<file path="src/rtl/pipe_ctl_pkg.sv">
// Shared types and constants for the integer-unit pipe sequencing controller.
package pipe_ctl_pkg;

    typedef enum logic [1:0] {
        StInit,
        StRun,
        StTrapEnter,
        StTrapBuild
    } pipe_state_e;

    localparam logic [3:0] SEL_PIPE   = 4'b0001;
    localparam logic [3:0] SEL_DATA   = 4'b0010;
    localparam logic [3:0] SEL_SHADOW = 4'b0100;
    localparam logic [3:0] SEL_INIT   = 4'b1000;

    localparam logic [31:0] OPTOP_INIT = 32'h003ffffc;

endpackage

</file>
<file path="src/rtl/pipe_valid_stage.sv">
// Occupancy flop for one pipe stage; set beats kill, kill beats advance.
module pipe_valid_stage (
    input  logic clk,
    input  logic reset_l,
    input  logic adv_i,
    input  logic d_i,
    input  logic kill_i,
    input  logic set_i,
    output logic valid_o
);

    logic valid_d, valid_q;

    always_comb begin
        valid_d = valid_q;
        if (set_i) begin
            valid_d = 1'b1;
        end else if (kill_i) begin
            valid_d = 1'b0;
        end else if (adv_i) begin
            valid_d = d_i;
        end
    end

    always_ff @(posedge clk or negedge reset_l) begin
        if (!reset_l) begin
            valid_q <= 1'b0;
        end else begin
            valid_q <= valid_d;
        end
    end

    assign valid_o = valid_q;

endmodule

</file>
<file path="src/rtl/pipe_ctl.sv">
// Sequencing controller for the PC/OPTOP pipe: stage occupancy, stalls, flushes, trap entry.
module pipe_ctl
    import pipe_ctl_pkg::*;
(
    input  logic       clk,
    input  logic       reset_l,
    input  logic       dispatch_d,
    input  logic       hold_r,
    input  logic       hold_e,
    input  logic       hold_c,
    input  logic       kill_e,
    input  logic       trap_req_c,
    input  logic       trap_done,
    input  logic       optop_wr_e,
    input  logic       optop_wr_c,
    input  logic       optop_restore,
    output logic [2:0] pc_enable,
    output logic [2:0] optop_enable,
    output logic [3:0] optop_sel_e,
    output logic [3:0] optop_sel_c,
    output logic       trap_in_progress,
    output logic       valid_r,
    output logic       valid_e,
    output logic       valid_c
);

    pipe_state_e state_d, state_q;

    logic adv_r, adv_e, adv_c;
    logic r_adv, r_kill, r_set;
    logic e_adv, e_kill, e_set;
    logic c_adv, c_kill, c_set;

    always_comb begin
        adv_c = ~hold_c;
        adv_e = adv_c & ~hold_e;
        adv_r = adv_e & ~hold_r;

        state_d          = state_q;
        pc_enable        = 3'b000;
        optop_enable     = {1'b0, optop_wr_c | optop_restore, optop_wr_e | optop_restore};
        trap_in_progress = 1'b0;
        r_adv  = 1'b0;
        r_kill = 1'b0;
        r_set  = 1'b0;
        e_adv  = 1'b0;
        e_kill = 1'b0;
        e_set  = 1'b0;
        c_adv  = 1'b0;
        c_kill = 1'b0;
        c_set  = 1'b0;

        unique case (state_q)
            StInit: begin
                optop_enable = 3'b011;
                state_d      = StRun;
            end
            StRun: begin
                // A trapping C instruction overrides any kill arriving the same cycle.
                pc_enable[0]    = adv_r & dispatch_d;
                pc_enable[1]    = adv_e & (~kill_e | trap_req_c);
                pc_enable[2]    = adv_c & valid_e;
                optop_enable[0] = adv_e | optop_wr_e | optop_restore;
                optop_enable[1] = (adv_c & valid_e) | optop_wr_c | optop_restore;
                if (trap_req_c) begin
                    r_kill  = 1'b1;
                    e_kill  = 1'b1;
                    state_d = StTrapEnter;
                end else begin
                    r_adv  = adv_r;
                    e_adv  = adv_e;
                    c_adv  = adv_c;
                    r_kill = kill_e;
                    e_kill = kill_e;
                end
            end
            StTrapEnter: begin
                // The trapping instruction re-enters E to run the trap-frame ucode.
                trap_in_progress = 1'b1;
                pc_enable        = 3'b010;
                optop_enable[2]  = 1'b1;
                r_kill           = 1'b1;
                e_set            = 1'b1;
                c_kill           = 1'b1;
                state_d          = StTrapBuild;
            end
            StTrapBuild: begin
                trap_in_progress = 1'b1;
                if (trap_done) begin
                    state_d = StRun;
                end
            end
            default: begin
                state_d = StInit;
            end
        endcase

        if (state_q == StInit) begin
            optop_sel_e = SEL_INIT;
            optop_sel_c = SEL_INIT;
        end else begin
            optop_sel_e = optop_restore ? SEL_SHADOW : (optop_wr_e ? SEL_DATA : SEL_PIPE);
            optop_sel_c = optop_restore ? SEL_SHADOW : (optop_wr_c ? SEL_DATA : SEL_PIPE);
        end
    end

    always_ff @(posedge clk or negedge reset_l) begin
        if (!reset_l) begin
            state_q <= StInit;
        end else begin
            state_q <= state_d;
        end
    end

    pipe_valid_stage u_valid_r (
        .clk     (clk),
        .reset_l (reset_l),
        .adv_i   (r_adv),
        .d_i     (dispatch_d),
        .kill_i  (r_kill),
        .set_i   (r_set),
        .valid_o (valid_r)
    );

    pipe_valid_stage u_valid_e (
        .clk     (clk),
        .reset_l (reset_l),
        .adv_i   (e_adv),
        .d_i     (valid_r),
        .kill_i  (e_kill),
        .set_i   (e_set),
        .valid_o (valid_e)
    );

    pipe_valid_stage u_valid_c (
        .clk     (clk),
        .reset_l (reset_l),
        .adv_i   (c_adv),
        .d_i     (valid_e),
        .kill_i  (c_kill),
        .set_i   (c_set),
        .valid_o (valid_c)
    );

endmodule

</file>
<file path="config.mk">
export PLATFORM = asap7
export DESIGN_NAME = pipe_ctl
export DESIGN_NICKNAME = d
export VERILOG_FILES = /design/src/rtl/pipe_ctl_pkg.sv /design/src/rtl/pipe_valid_stage.sv /design/src/rtl/pipe_ctl.sv
export SDC_FILE = /design/constraint.sdc
export NUM_CORES = 1
export LEC_CHECK = 0
export ABC_AREA = 1
export BUFFER_PORTS_ARGS = -buffer_cell BUFx2_ASAP7_75t_R
export CORE_MARGIN = 2
export CORE_UTILIZATION = 46
export CORNER = TC
export CTS_BUF_LIST = BUFx16f_ASAP7_75t_R
export CTS_CLUSTER_DIAMETER = 25
export DETAILED_ROUTE_END_ITERATION = 6
export GPL_ROUTABILITY_DRIVEN = 0
export GPL_TIMING_DRIVEN = 0
export PLACE_DENSITY = 0.77
export SYNTH_ARGS = -nofsm -noshare
export SYNTH_HDL_FRONTEND = slang
export SYNTH_HIERARCHICAL = 1
export SYNTH_MINIMUM_KEEP_SIZE = 0
export SYNTH_SLANG_ARGS = --single-unit
</file>
<file path="constraint.sdc">
# times in ps, capacitances in fF
create_clock -name clk -period 221 [get_ports clk]
set_input_delay 44.2 -clock clk [delete_from_list [all_inputs] [get_ports clk]]
set_output_delay 44.2 -clock clk [all_outputs]
set_load 1 [all_outputs]
</file>
==> flow_metrics.env, run 1 <==
export IMPL_status="finished, violations left"
export IMPL_violations="negative setup slack"
export IMPL_avgSynthCellArea_um2=0.1090
export IMPL_period_needed_ps=243.2
export IMPL_fill_cells=70
export IMPL_tightest_slew_ps=49.57
export IMPL_port_buffers=29
export IMPL_crit_arrival_ps=199
export IMPL_finalClockSkew_ps=0.7323
export IMPL_synth_most_common_cell="INVx1"
export IMPL_critPathTopFamily="flip-flops"
export IMPL_synthCells=74
export IMPL_ys_ff_latch=5
export IMPL_dr_total_vias=711
export IMPL_track_usage_pct=3.882
export IMPL_dp_hpwl_um=164.8
export IMPL_setup_violations=10
export IMPL_drc=0
export IMPL_fp_dieW_um=8.186
export IMPL_leakagePower_nw=12.33
export IMPL_synthSimpleGateAreaFrac_pct=33.63
export IMPL_setup_tns_ps=-170.1
export IMPL_yosys_warnings=35
export IMPL_cts_tree="built"
export IMPL_cts_buffer_depth=2
export IMPL_gr_total_overflow=0
export IMPL_pre_cts_ws_ps=0.2795
export IMPL_synth_cell_type_count=20
export IMPL_worstHoldPathType="in2async"
export IMPL_synth_area_top_cells="DFFASRHQNx1 24%, OAI21x1 12%, INVx1 9.8%"
export IMPL_area_growth_syn_to_layout_pct=66.36
export IMPL_drt_total_wl_um=207
export IMPL_root_buffer="BUFx16f"
export IMPL_grt_pass1_vias=704
export IMPL_dr_pass1_iters=2
export IMPL_die_y_um=8.186
export IMPL_rsz0062_at_grt="yes"
export IMPL_fin_crit_sh_pct=110.0
export IMPL_path_max_fanout=6
export IMPL_initial_core_util_pct=51.98
export IMPL_total_power_mw=0.3591
export IMPL_critPathLaunchType="flop"
export IMPL_worst_slack_ps=-22.19
export IMPL_vdd_ir_drop_worst_mv=11.57
export IMPL_power_density_mw_per_mm2=26770
export IMPL_final_net_count=131
export IMPL_core_area_um2=15.51
export IMPL_cts_sinks=5
export IMPL_netlist_top_cells_count="18 x INVx1, 8 x NOR2x1, 8 x OAI21x1"
export IMPL_yosys_area_top_type="DFFASRHQNx1"
export IMPL_path_buf_inv=3
export IMPL_slew_headroom_pct=84.51
export IMPL_hold_viol_final=0
export IMPL_drive_gt1_share_pct=56.78
export IMPL_n_antenna_cell=0
export IMPL_synth_xor_area_share_pct=0
export IMPL_drt_iter0_drc=6
export IMPL_slowest_delay_ps=57
export IMPL_cts_buffers=3
export IMPL_synth_comb_area_leader="simple AND/OR/NAND/NOR gates"
export IMPL_htree_levels=1
export IMPL_drv_cap=0
export IMPL_vias_per_cell=4.870
export IMPL_cp_end_kind="primary output"
export IMPL_crit_required_ps=177
export IMPL_synthAdderAreaFrac_pct=0
export IMPL_worstSetupPathType="reg2out"
export IMPL_timing_fmax_ghz=4.112
export IMPL_async_flop_share_pct=100.0
export IMPL_yosysSeqAreaShare_pct=23.51
export IMPL_synth_top_area_share_pct=23.51
export IMPL_clk_latency_ps=34
export IMPL_crit_chain="BUFx6f -> INVx6 -> NOR2x2 -> NAND2x2 -> NOR2x1 -> BUFx3"
export IMPL_synth_compound_area_share_pct=19.89
export IMPL_netlist_area_um2=8.063
export IMPL_row_count=14
export IMPL_clkSlewWorstSetupHoldPaths_ps=7
export IMPL_report_final_slew_viol_count=0
export IMPL_ys_flop_type="DFFASRHQNx1"
export IMPL_ios=30
export IMPL_grt_max_degree=7
export IMPL_wl_per_cell_um=1.418
export IMPL_critPathSlowestCell="DFFASRHQNx1"
export IMPL_die_area_um2=67.01
export IMPL_drtAntennaViolNets=0
export IMPL_grt_pass1_wl_um=323
-- path summary, 6_finish.rpt --
check	start	end	slack, ps	depth (start not counted)
min reg2reg	u_valid_c/valid_o$_DFFE_PN0P_	u_valid_c/valid_o$_DFFE_PN0P_	74	3
max reg2reg	state_q[1]$_DFFE_PN0P_	u_valid_e/valid_o$_DFFE_PN0P_	5	9
min in group clk	trap_req_c	state_q[0]$_DFFE_PN0P_	28	2
max in group asynchronous	reset_l	u_valid_e/valid_o$_DFFE_PN0P_	203	1
min	reset_l	state_q[1]$_DFFE_PN0P_	4	1
max	state_q[1]$_DFFE_PN0P_	pc_enable[0]	-22	6
-- cell families (layout without fill, tap and decap cells) --
| family | Yosys count | in the layout |
|---|---|---|
| buffers and inverters | 27 | 69 |
| flip-flops | 5 | 5 |
| AO/OA/AOI/OAI | 13 | 13 |
| AND/OR/NAND/NOR | 24 | 24 |
| other | 5 | 7 |
-- where the power goes --
group	switching [mW]	internal [mW]	total (mW)
logic	0.105	0.0918	0.197
registers	0.00769	0.0414	0.0491
clock network	0.0193	0.0941	0.113
-- placed cells by master (no fill, tap or decap), drive strengths merged --
cell type / netlist / final
AND2: 2 / 2
AO21: 1 / 1
AOI211: 2 / 2
BUF: 5 / 46
DFFASRHQN: 5 / 5
INV: 22 / 23
NAND2: 8 / 8
NAND3: 1 / 1
NOR2: 12 / 12
NOR3: 1 / 1
OA211: 2 / 2
OAI21: 8 / 8
TIEHI: 4 / 5
TIELO: 1 / 2
-- worst register-to-register path: stages, from the launching register on --
cell         delay [ps]
DFFASRHQNx1          57
BUFx6f               26
INVx6                10
NOR2x2               16
BUFx3                27
INVx3                10
NOR2x1                9
INVx1                13
OAI21x1              13
OAI21x1              13
-- layout make-up --
type / count / area (um^2) / area share, %
timing repair buffer: 39 / 3.178 / 23.70
tap: 28 / 0.8165 / 6.087
clock buffer: 3 / 0.9623 / 7.174
sequential: 5 / 1.895 / 14.13
clock inverter: 1 / 0.04374 / 0.3261
tie: 7 / 0.3062 / 2.283
buffer: 4 / 0.4374 / 3.261
inverter: 22 / 1.210 / 9.022
multi-input combinational: 37 / 4.564 / 34.02
-- sequential cells by signal (all words and copies together) (netlist names) --
| name | count |
|---|---|
| state_q | 2 |
| u_valid_c/valid_o | 1 |
| u_valid_e/valid_o | 1 |
| u_valid_r/valid_o | 1 |
-- per-layer routing --
metal | routed length, um | vias to the layer above | part of all wire, % | GRT usage (%)
M1 | - | 288 | - | -
M2 | 63 | 358 | 30 | 6.453
M3 | 102 | 48 | 49 | 7.607
M4 | 31 | 17 | 15 | 3.023
M5 | 9 | 0 | 4.3 | 2.081
M6 | 0 | 0 | 0 | 0
M7 | 0 | - | 0 | 0
-- metrics by stage --
| step | hold WS, ps | std cells | cell area (um^2) | util (%) |
|---|---|---|---|---|
| floorplan | 23.04 | 76 | 8.150 | - |
| global placement | 40.33 | 133 | 11.08 | 71.43 |
| detailed placement | 40.40 | 133 | 11.08 | 71.43 |
| CTS | 4.067 | 141 | 12.76 | 82.24 |
| global route | 5.373 | 146 | 13.41 | 86.47 |
| finish | 4.462 | 146 | 13.41 | 86.47 |
-- what timing repair did --
action | in CTS | in global routing
setup buffers | 4 | 7
hold buffers | 0 | 0
pin swaps | 2 | 4
resized for setup | 15 | 2
setup endpoints to repair | 13 | 16
No activity file was read; power rests on OpenSTA's default activity.
==> inputs of run 2 (changes only) <==
- SKIP_LAST_GASP: unset -> 1
==> flow_metrics.env, run 2 (synthesis results as in run 1) <==
export IMPL_status="finished, violations left"
export IMPL_violations="negative setup slack"
export IMPL_die_area_um2=67.01
export IMPL_initial_core_util_pct=51.98
export IMPL_dr_total_vias=714
export IMPL_worstSetupPathType="reg2out"
export IMPL_drive_gt1_share_pct=56.67
export IMPL_r2r_start="state_q[1]$_DFFE_PN0P_"
export IMPL_dp_hpwl_um=164.8
export IMPL_crit_required_ps=177
export IMPL_final_net_count=133
export IMPL_die_y_um=8.186
export IMPL_p_sw_share_pct=36.17
export IMPL_slew_headroom_pct=84.61
export IMPL_drt_iter0_drc=17
export IMPL_drv_cap=0
export IMPL_rsz0062_at_grt="yes"
export IMPL_tightest_slew_ps=49.25
export IMPL_fin_crit_sh_pct=109.9
export IMPL_dr_pass1_iters=2
export IMPL_leakagePower_nw=12.56
export IMPL_cts_sinks=5
export IMPL_final_common_cell="BUFx2"
export IMPL_ios=30
export IMPL_root_buffer="BUFx16f"
export IMPL_post_route_util_pct=87.03
export IMPL_p_switching_mw=0.1326
export IMPL_fp_dieW_um=8.186
export IMPL_worstRegToRegCells=10
export IMPL_power_density_mw_per_mm2=27160
export IMPL_n_antenna_cell=0
export IMPL_timing_fmax_ghz=4.118
export IMPL_grt_pass1_vias=713
export IMPL_path_max_fanout=6
export IMPL_finalClockSkew_ps=0.8003
export IMPL_period_needed_ps=242.8
export IMPL_track_usage_pct=3.840
export IMPL_gr_total_overflow=0
export IMPL_ctsHoldBuffers=0
export IMPL_regMostFlops="state_q"
export IMPL_p_clk_share_pct=31.0
export IMPL_cts_tree="built"
export IMPL_drt_total_wl_um=213
export IMPL_pre_cts_ws_ps=0.2795
export IMPL_grt_max_degree=7
export IMPL_seqPwrFrac_pct=13.4
export IMPL_hold_ws_ps=3.948
export IMPL_report_final_slew_viol_count=0
export IMPL_setup_violations=12
export IMPL_worst_slack_ps=-21.83
export IMPL_vdd_ir_drop_worst_mv=12.55
export IMPL_core_area_um2=15.51
export IMPL_drc=0
export IMPL_row_count=14
export IMPL_cts_buffers=3
export IMPL_grt_pass1_wl_um=319
export IMPL_regToRegSetupSlack_ps=-13
export IMPL_stdcell_count=148
export IMPL_area_growth_syn_to_layout_pct=67.45
export IMPL_cp_end_kind="primary output"
export IMPL_htree_levels=1
export IMPL_final_cell_mix="23 x BUFx2, 18 x BUFx3, 17 x INVx1, 8 x NOR2x1, 8 x OAI21x1"
export IMPL_largest_reg_flops=2
export IMPL_drtAntennaViolNets=0
export IMPL_dp_cells=133
export IMPL_vias_per_cell=4.824
export IMPL_wl_per_cell_um=1.439
export IMPL_clkSlewWorstSetupHoldPaths_ps=7
export IMPL_hold_viol_final=0
export IMPL_port_buffers=29
export IMPL_clk_latency_ps=34
export IMPL_p_comb_share_pct=55.6
export IMPL_p_int_mw=0.2341
export IMPL_cts_buffer_depth=2
export IMPL_critPathLaunchType="flop"
export IMPL_worstHoldPathType="in2async"
export IMPL_rr_endpoint="u_valid_e/valid_o$_DFFE_PN0P_"
export IMPL_crit_arrival_ps=199
run 2: final cells by class:
| cell class | instances | area (um^2) |
|---|---|---|
| Buffer | 4 | 0.4374 |
| Clock buffer | 3 | 0.9623 |
| Clock inverter | 1 | 0.04374 |
| Fill cell | 66 | 2.012 |
| Inverter | 22 | 1.210 |
| Multi-Input combinational cell | 37 | 4.432 |
| Sequential cell | 5 | 1.895 |
| Tap cell | 28 | 0.8165 |
| Tie cell | 7 | 0.3062 |
| Timing Repair Buffer | 41 | 3.397 |
run 2: how the worst max path moves through the flow:
| stage | startpoint | slack (ps) | to |
|---|---|---|---|
| 6_report | state_q[1]$_DFFE_PN0P_ | -22 | pc_enable[1] |
| 5_1_grt | state_q[1]$_DFFE_PN0P_ | -29 | pc_enable[0] |
| 3_5_place_dp | state_q[1]$_DFFE_PN0P_ | 0.3 | optop_enable[2] |
| 4_1_cts | state_q[1]$_DFFE_PN0P_ | -23 | pc_enable[1] |
| 3_3_place_gp | state_q[1]$_DFFE_PN0P_ | 3 | optop_enable[2] |
| 2_1_floorplan | state_q[0]$_DFFE_PN0P_ | 13 | u_valid_r/valid_o$_DFFE_PN0P_ |
run 2: routing by layer:
metal / wire (um) / vias to the layer above / global-route usage [%]
M1: - / 293 / -
M2: 66 / 364 / 6.348
M3: 103 / 41 / 7.515
M4: 30 / 16 / 3.023
M5: 13 / 0 / 2.081
M6: 0 / 0 / 0
M7: 0 / - / 0
run 2: worst max-delay path, stage by stage, from the launching register on:
cell and delay [ps]:
DFFASRHQNx1 57, BUFx6f 26, INVx6 10, NOR2x2 15, NAND2x2 21, OAI21x1 13
BUFx3 19
run 2: power groups by stage:
stage	registers, mW	clock network (mW)	logic, mW
2_1_floorplan	0.0490	0	0.117
3_3_place_gp	0.0492	0	0.154
3_5_place_dp	0.0492	0	0.156
4_1_cts	0.0492	0.114	0.182
5_1_grt	0.0497	0.117	0.215
6_report	0.0492	0.114	0.204
run 2: through the flow:
| step | power, mW | TNS (ps) | instance area, um^2 |
|---|---|---|---|
| finish | 0.3668 | -185.9 | 13.50 |
| global route | 0.3809 | -268.3 | 13.50 |
| CTS | 0.3451 | -190.8 | 12.73 |
| detailed placement | 0.2048 | 0 | 11.08 |
| global placement | 0.2034 | 0 | 11.08 |
| floorplan | 0.1656 | 0 | 8.150 |
run 2: repair_timing:
item / in CTS / in global routing
pin swaps: 2 / 4
endpoints found under the hold margin: 0 / 0
resized for setup: 13 / 3
setup endpoints to repair: 13 / 16
setup buffers: 4 / 8
==> inputs of run 3 (changes only) <==
- GPL_ROUTABILITY_DRIVEN: 0 -> 1
- TNS_END_PERCENT: unset -> 5
==> flow_metrics.env, run 3 (synthesis results as in run 1) <==
export IMPL_status="finished, violations left"
export IMPL_violations="negative setup slack"
export IMPL_track_usage_pct=3.851
export IMPL_fp_dieW_um=8.186
export IMPL_finalClockSkew_ps=0.7118
export IMPL_cts_tree="built"
export IMPL_rsz0062_at_grt="yes"
export IMPL_m3_length_um=91
export IMPL_dpl_instance_area_um2=11.08
export IMPL_grt_pass1_vias=706
export IMPL_port_buffers=29
export IMPL_post_route_util_pct=81.20
export IMPL_vdd_ir_drop_worst_mv=11.43
export IMPL_report_final_slew_viol_count=0
export IMPL_final_net_count=126
export IMPL_drt_iter0_drc=17
export IMPL_tightest_slew_ps=49.67
export IMPL_setup_tns_ps=-207.6
export IMPL_regMostFlops="state_q"
export IMPL_p_clk_share_pct=33.4
export IMPL_cp_end_kind="primary output"
export IMPL_final_common_cell="BUFx2"
export IMPL_p_int_mw=0.2141
export IMPL_slew_headroom_pct=84.48
export IMPL_worstHoldPathType="in2async"
export IMPL_largest_reg_flops=2
export IMPL_cts_buffers=3
export IMPL_p_comb_share_pct=52.2
export IMPL_critPathTopFamily="flip-flops"
export IMPL_drt_total_wl_um=192
export IMPL_hold_viol_final=0
export IMPL_regToRegSetupSlack_ps=-4
export IMPL_critPathSlowestCell="DFFASRHQNx1"
export IMPL_worstRegToRegCells=9
export IMPL_drive_gt1_share_pct=53.10
export IMPL_drtAntennaViolNets=0
export IMPL_ctsHoldBuffers=0
export IMPL_gr_total_overflow=0
export IMPL_setup_violations=15
export IMPL_n_antenna_cell=0
export IMPL_path_buf_inv=3
export IMPL_rr_endpoint="u_valid_e/valid_o$_DFFE_PN0P_"
export IMPL_drv_cap=0
export IMPL_wl_per_cell_um=1.362
export IMPL_grt_max_degree=7
export IMPL_root_buffer="BUFx16f"
export IMPL_dr_total_vias=677
export IMPL_vias_per_cell=4.801
export IMPL_cts_buffer_depth=2
export IMPL_worst_slack_ps=-24.42
export IMPL_initial_core_util_pct=51.98
export IMPL_htree_levels=1
export IMPL_final_cell_area_um2=12.60
export IMPL_ios=30
export IMPL_row_count=14
export IMPL_wl_m4_um=29
export IMPL_grt_pass1_wl_um=318
export IMPL_area_growth_syn_to_layout_pct=56.23
export IMPL_core_area_um2=15.51
export IMPL_cts_sinks=5
export IMPL_timing_fmax_ghz=4.075
export IMPL_period_needed_ps=245.4
export IMPL_die_area_um2=67.01
export IMPL_gp_congestion=0.5211
export IMPL_top_layer_used="M5"
export IMPL_worstSetupPathType="reg2out"
export IMPL_leakagePower_nw=10.62
export IMPL_critPathLaunchType="flop"
export IMPL_clk_latency_ps=34
export IMPL_fin_crit_sh_pct=111.1
export IMPL_r2r_start="state_q[1]$_DFFE_PN0P_"
export IMPL_seqPwrFrac_pct=14.4
export IMPL_final_cell_mix="31 x BUFx2, 18 x INVx1, 8 x NOR2x1, 8 x OAI21x1, 6 x NAND2x2"
export IMPL_drc=0
export IMPL_clkSlewWorstSetupHoldPaths_ps=7
export IMPL_dr_pass1_iters=2
export IMPL_p_switching_mw=0.1255
export IMPL_path_max_fanout=6
export IMPL_slowest_delay_ps=57
export IMPL_crit_required_ps=177
export IMPL_crit_chain="BUFx6f -> INVx6 -> NOR2x2 -> NAND2x2 -> NOR2x1 -> BUFx2"
export IMPL_power_density_mw_per_mm2=26960
export IMPL_wl_m2_um=58
export IMPL_crit_arrival_ps=201
export IMPL_p_sw_share_pct=36.96
export IMPL_dp_hpwl_um=164.8
export IMPL_die_y_um=8.186
==> run 3: how the worst max path moves through the flow <==
stage / startpoint / end / slack (ps) / depth (start not counted)
floorplan: state_q[0]$_DFFE_PN0P_ / u_valid_r/valid_o$_DFFE_PN0P_ / 13 / 7
detailed placement: state_q[1]$_DFFE_PN0P_ / optop_enable[2] / 0.3 / 6
global placement: state_q[1]$_DFFE_PN0P_ / optop_enable[2] / 3 / 6
finish: state_q[1]$_DFFE_PN0P_ / pc_enable[0] / -24 / 6
CTS: state_q[1]$_DFFE_PN0P_ / pc_enable[0] / -24 / 6
global route: state_q[1]$_DFFE_PN0P_ / pc_enable[0] / -32 / 6
==> run 3: final cells by class <==
| class | count | area (um^2) |
|---|---|---|
| well taps | 28 | 0.8165 |
| flip-flops and latches | 5 | 1.895 |
| repair buffers | 33 | 2.479 |
| fillers | 83 | 2.916 |
| multi-input cells | 37 | 4.432 |
| plain buffers | 5 | 0.4811 |
| clock inverters | 1 | 0.04374 |
| tie cells | 7 | 0.3062 |
| inverters | 22 | 1.181 |
| clock buffers | 3 | 0.9623 |
==> run 3: repair_timing <==
item | 4_1_cts | 5_1_grt
setup endpoints to repair | 13 | 16
pin swaps | 1 | 1
gates resized for setup | 5 | 0
endpoints found under the hold margin | 0 | 0
setup buffers | 4 | 0
==> run 3: routing by layer <==
metal / GRT usage (%) / up-vias
M1: - / 279
M5: 2.081 / 0
M6: 0 / 0
M4: 3.083 / 17
M3: 7.561 / 41
M2: 6.296 / 340
M7: 0 / -
==> run 3: per-stage QoR <==
stage,hold WS [ps],setup WS (ps),instances,power (mW)
finish,4.025,-24.42,141,0.3397
global placement,40.33,2.702,133,0.2034
detailed placement,40.40,0.2795,133,0.2048
global route,4.523,-31.84,141,0.3534
floorplan,23.04,13.07,76,0.1656
CTS,4.067,-24.44,141,0.3420
==> run 3: power groups by stage <==
| stage | clock, mW | combinational, mW | sequential (mW) |
|---|---|---|---|
| after floorplan | 0 | 0.117 | 0.0490 |
| after CTS | 0.114 | 0.179 | 0.0490 |
| after detailed placement | 0 | 0.156 | 0.0492 |
| after global placement | 0 | 0.154 | 0.0492 |
| after global routing | 0.116 | 0.188 | 0.0495 |
| final | 0.113 | 0.177 | 0.0489 |
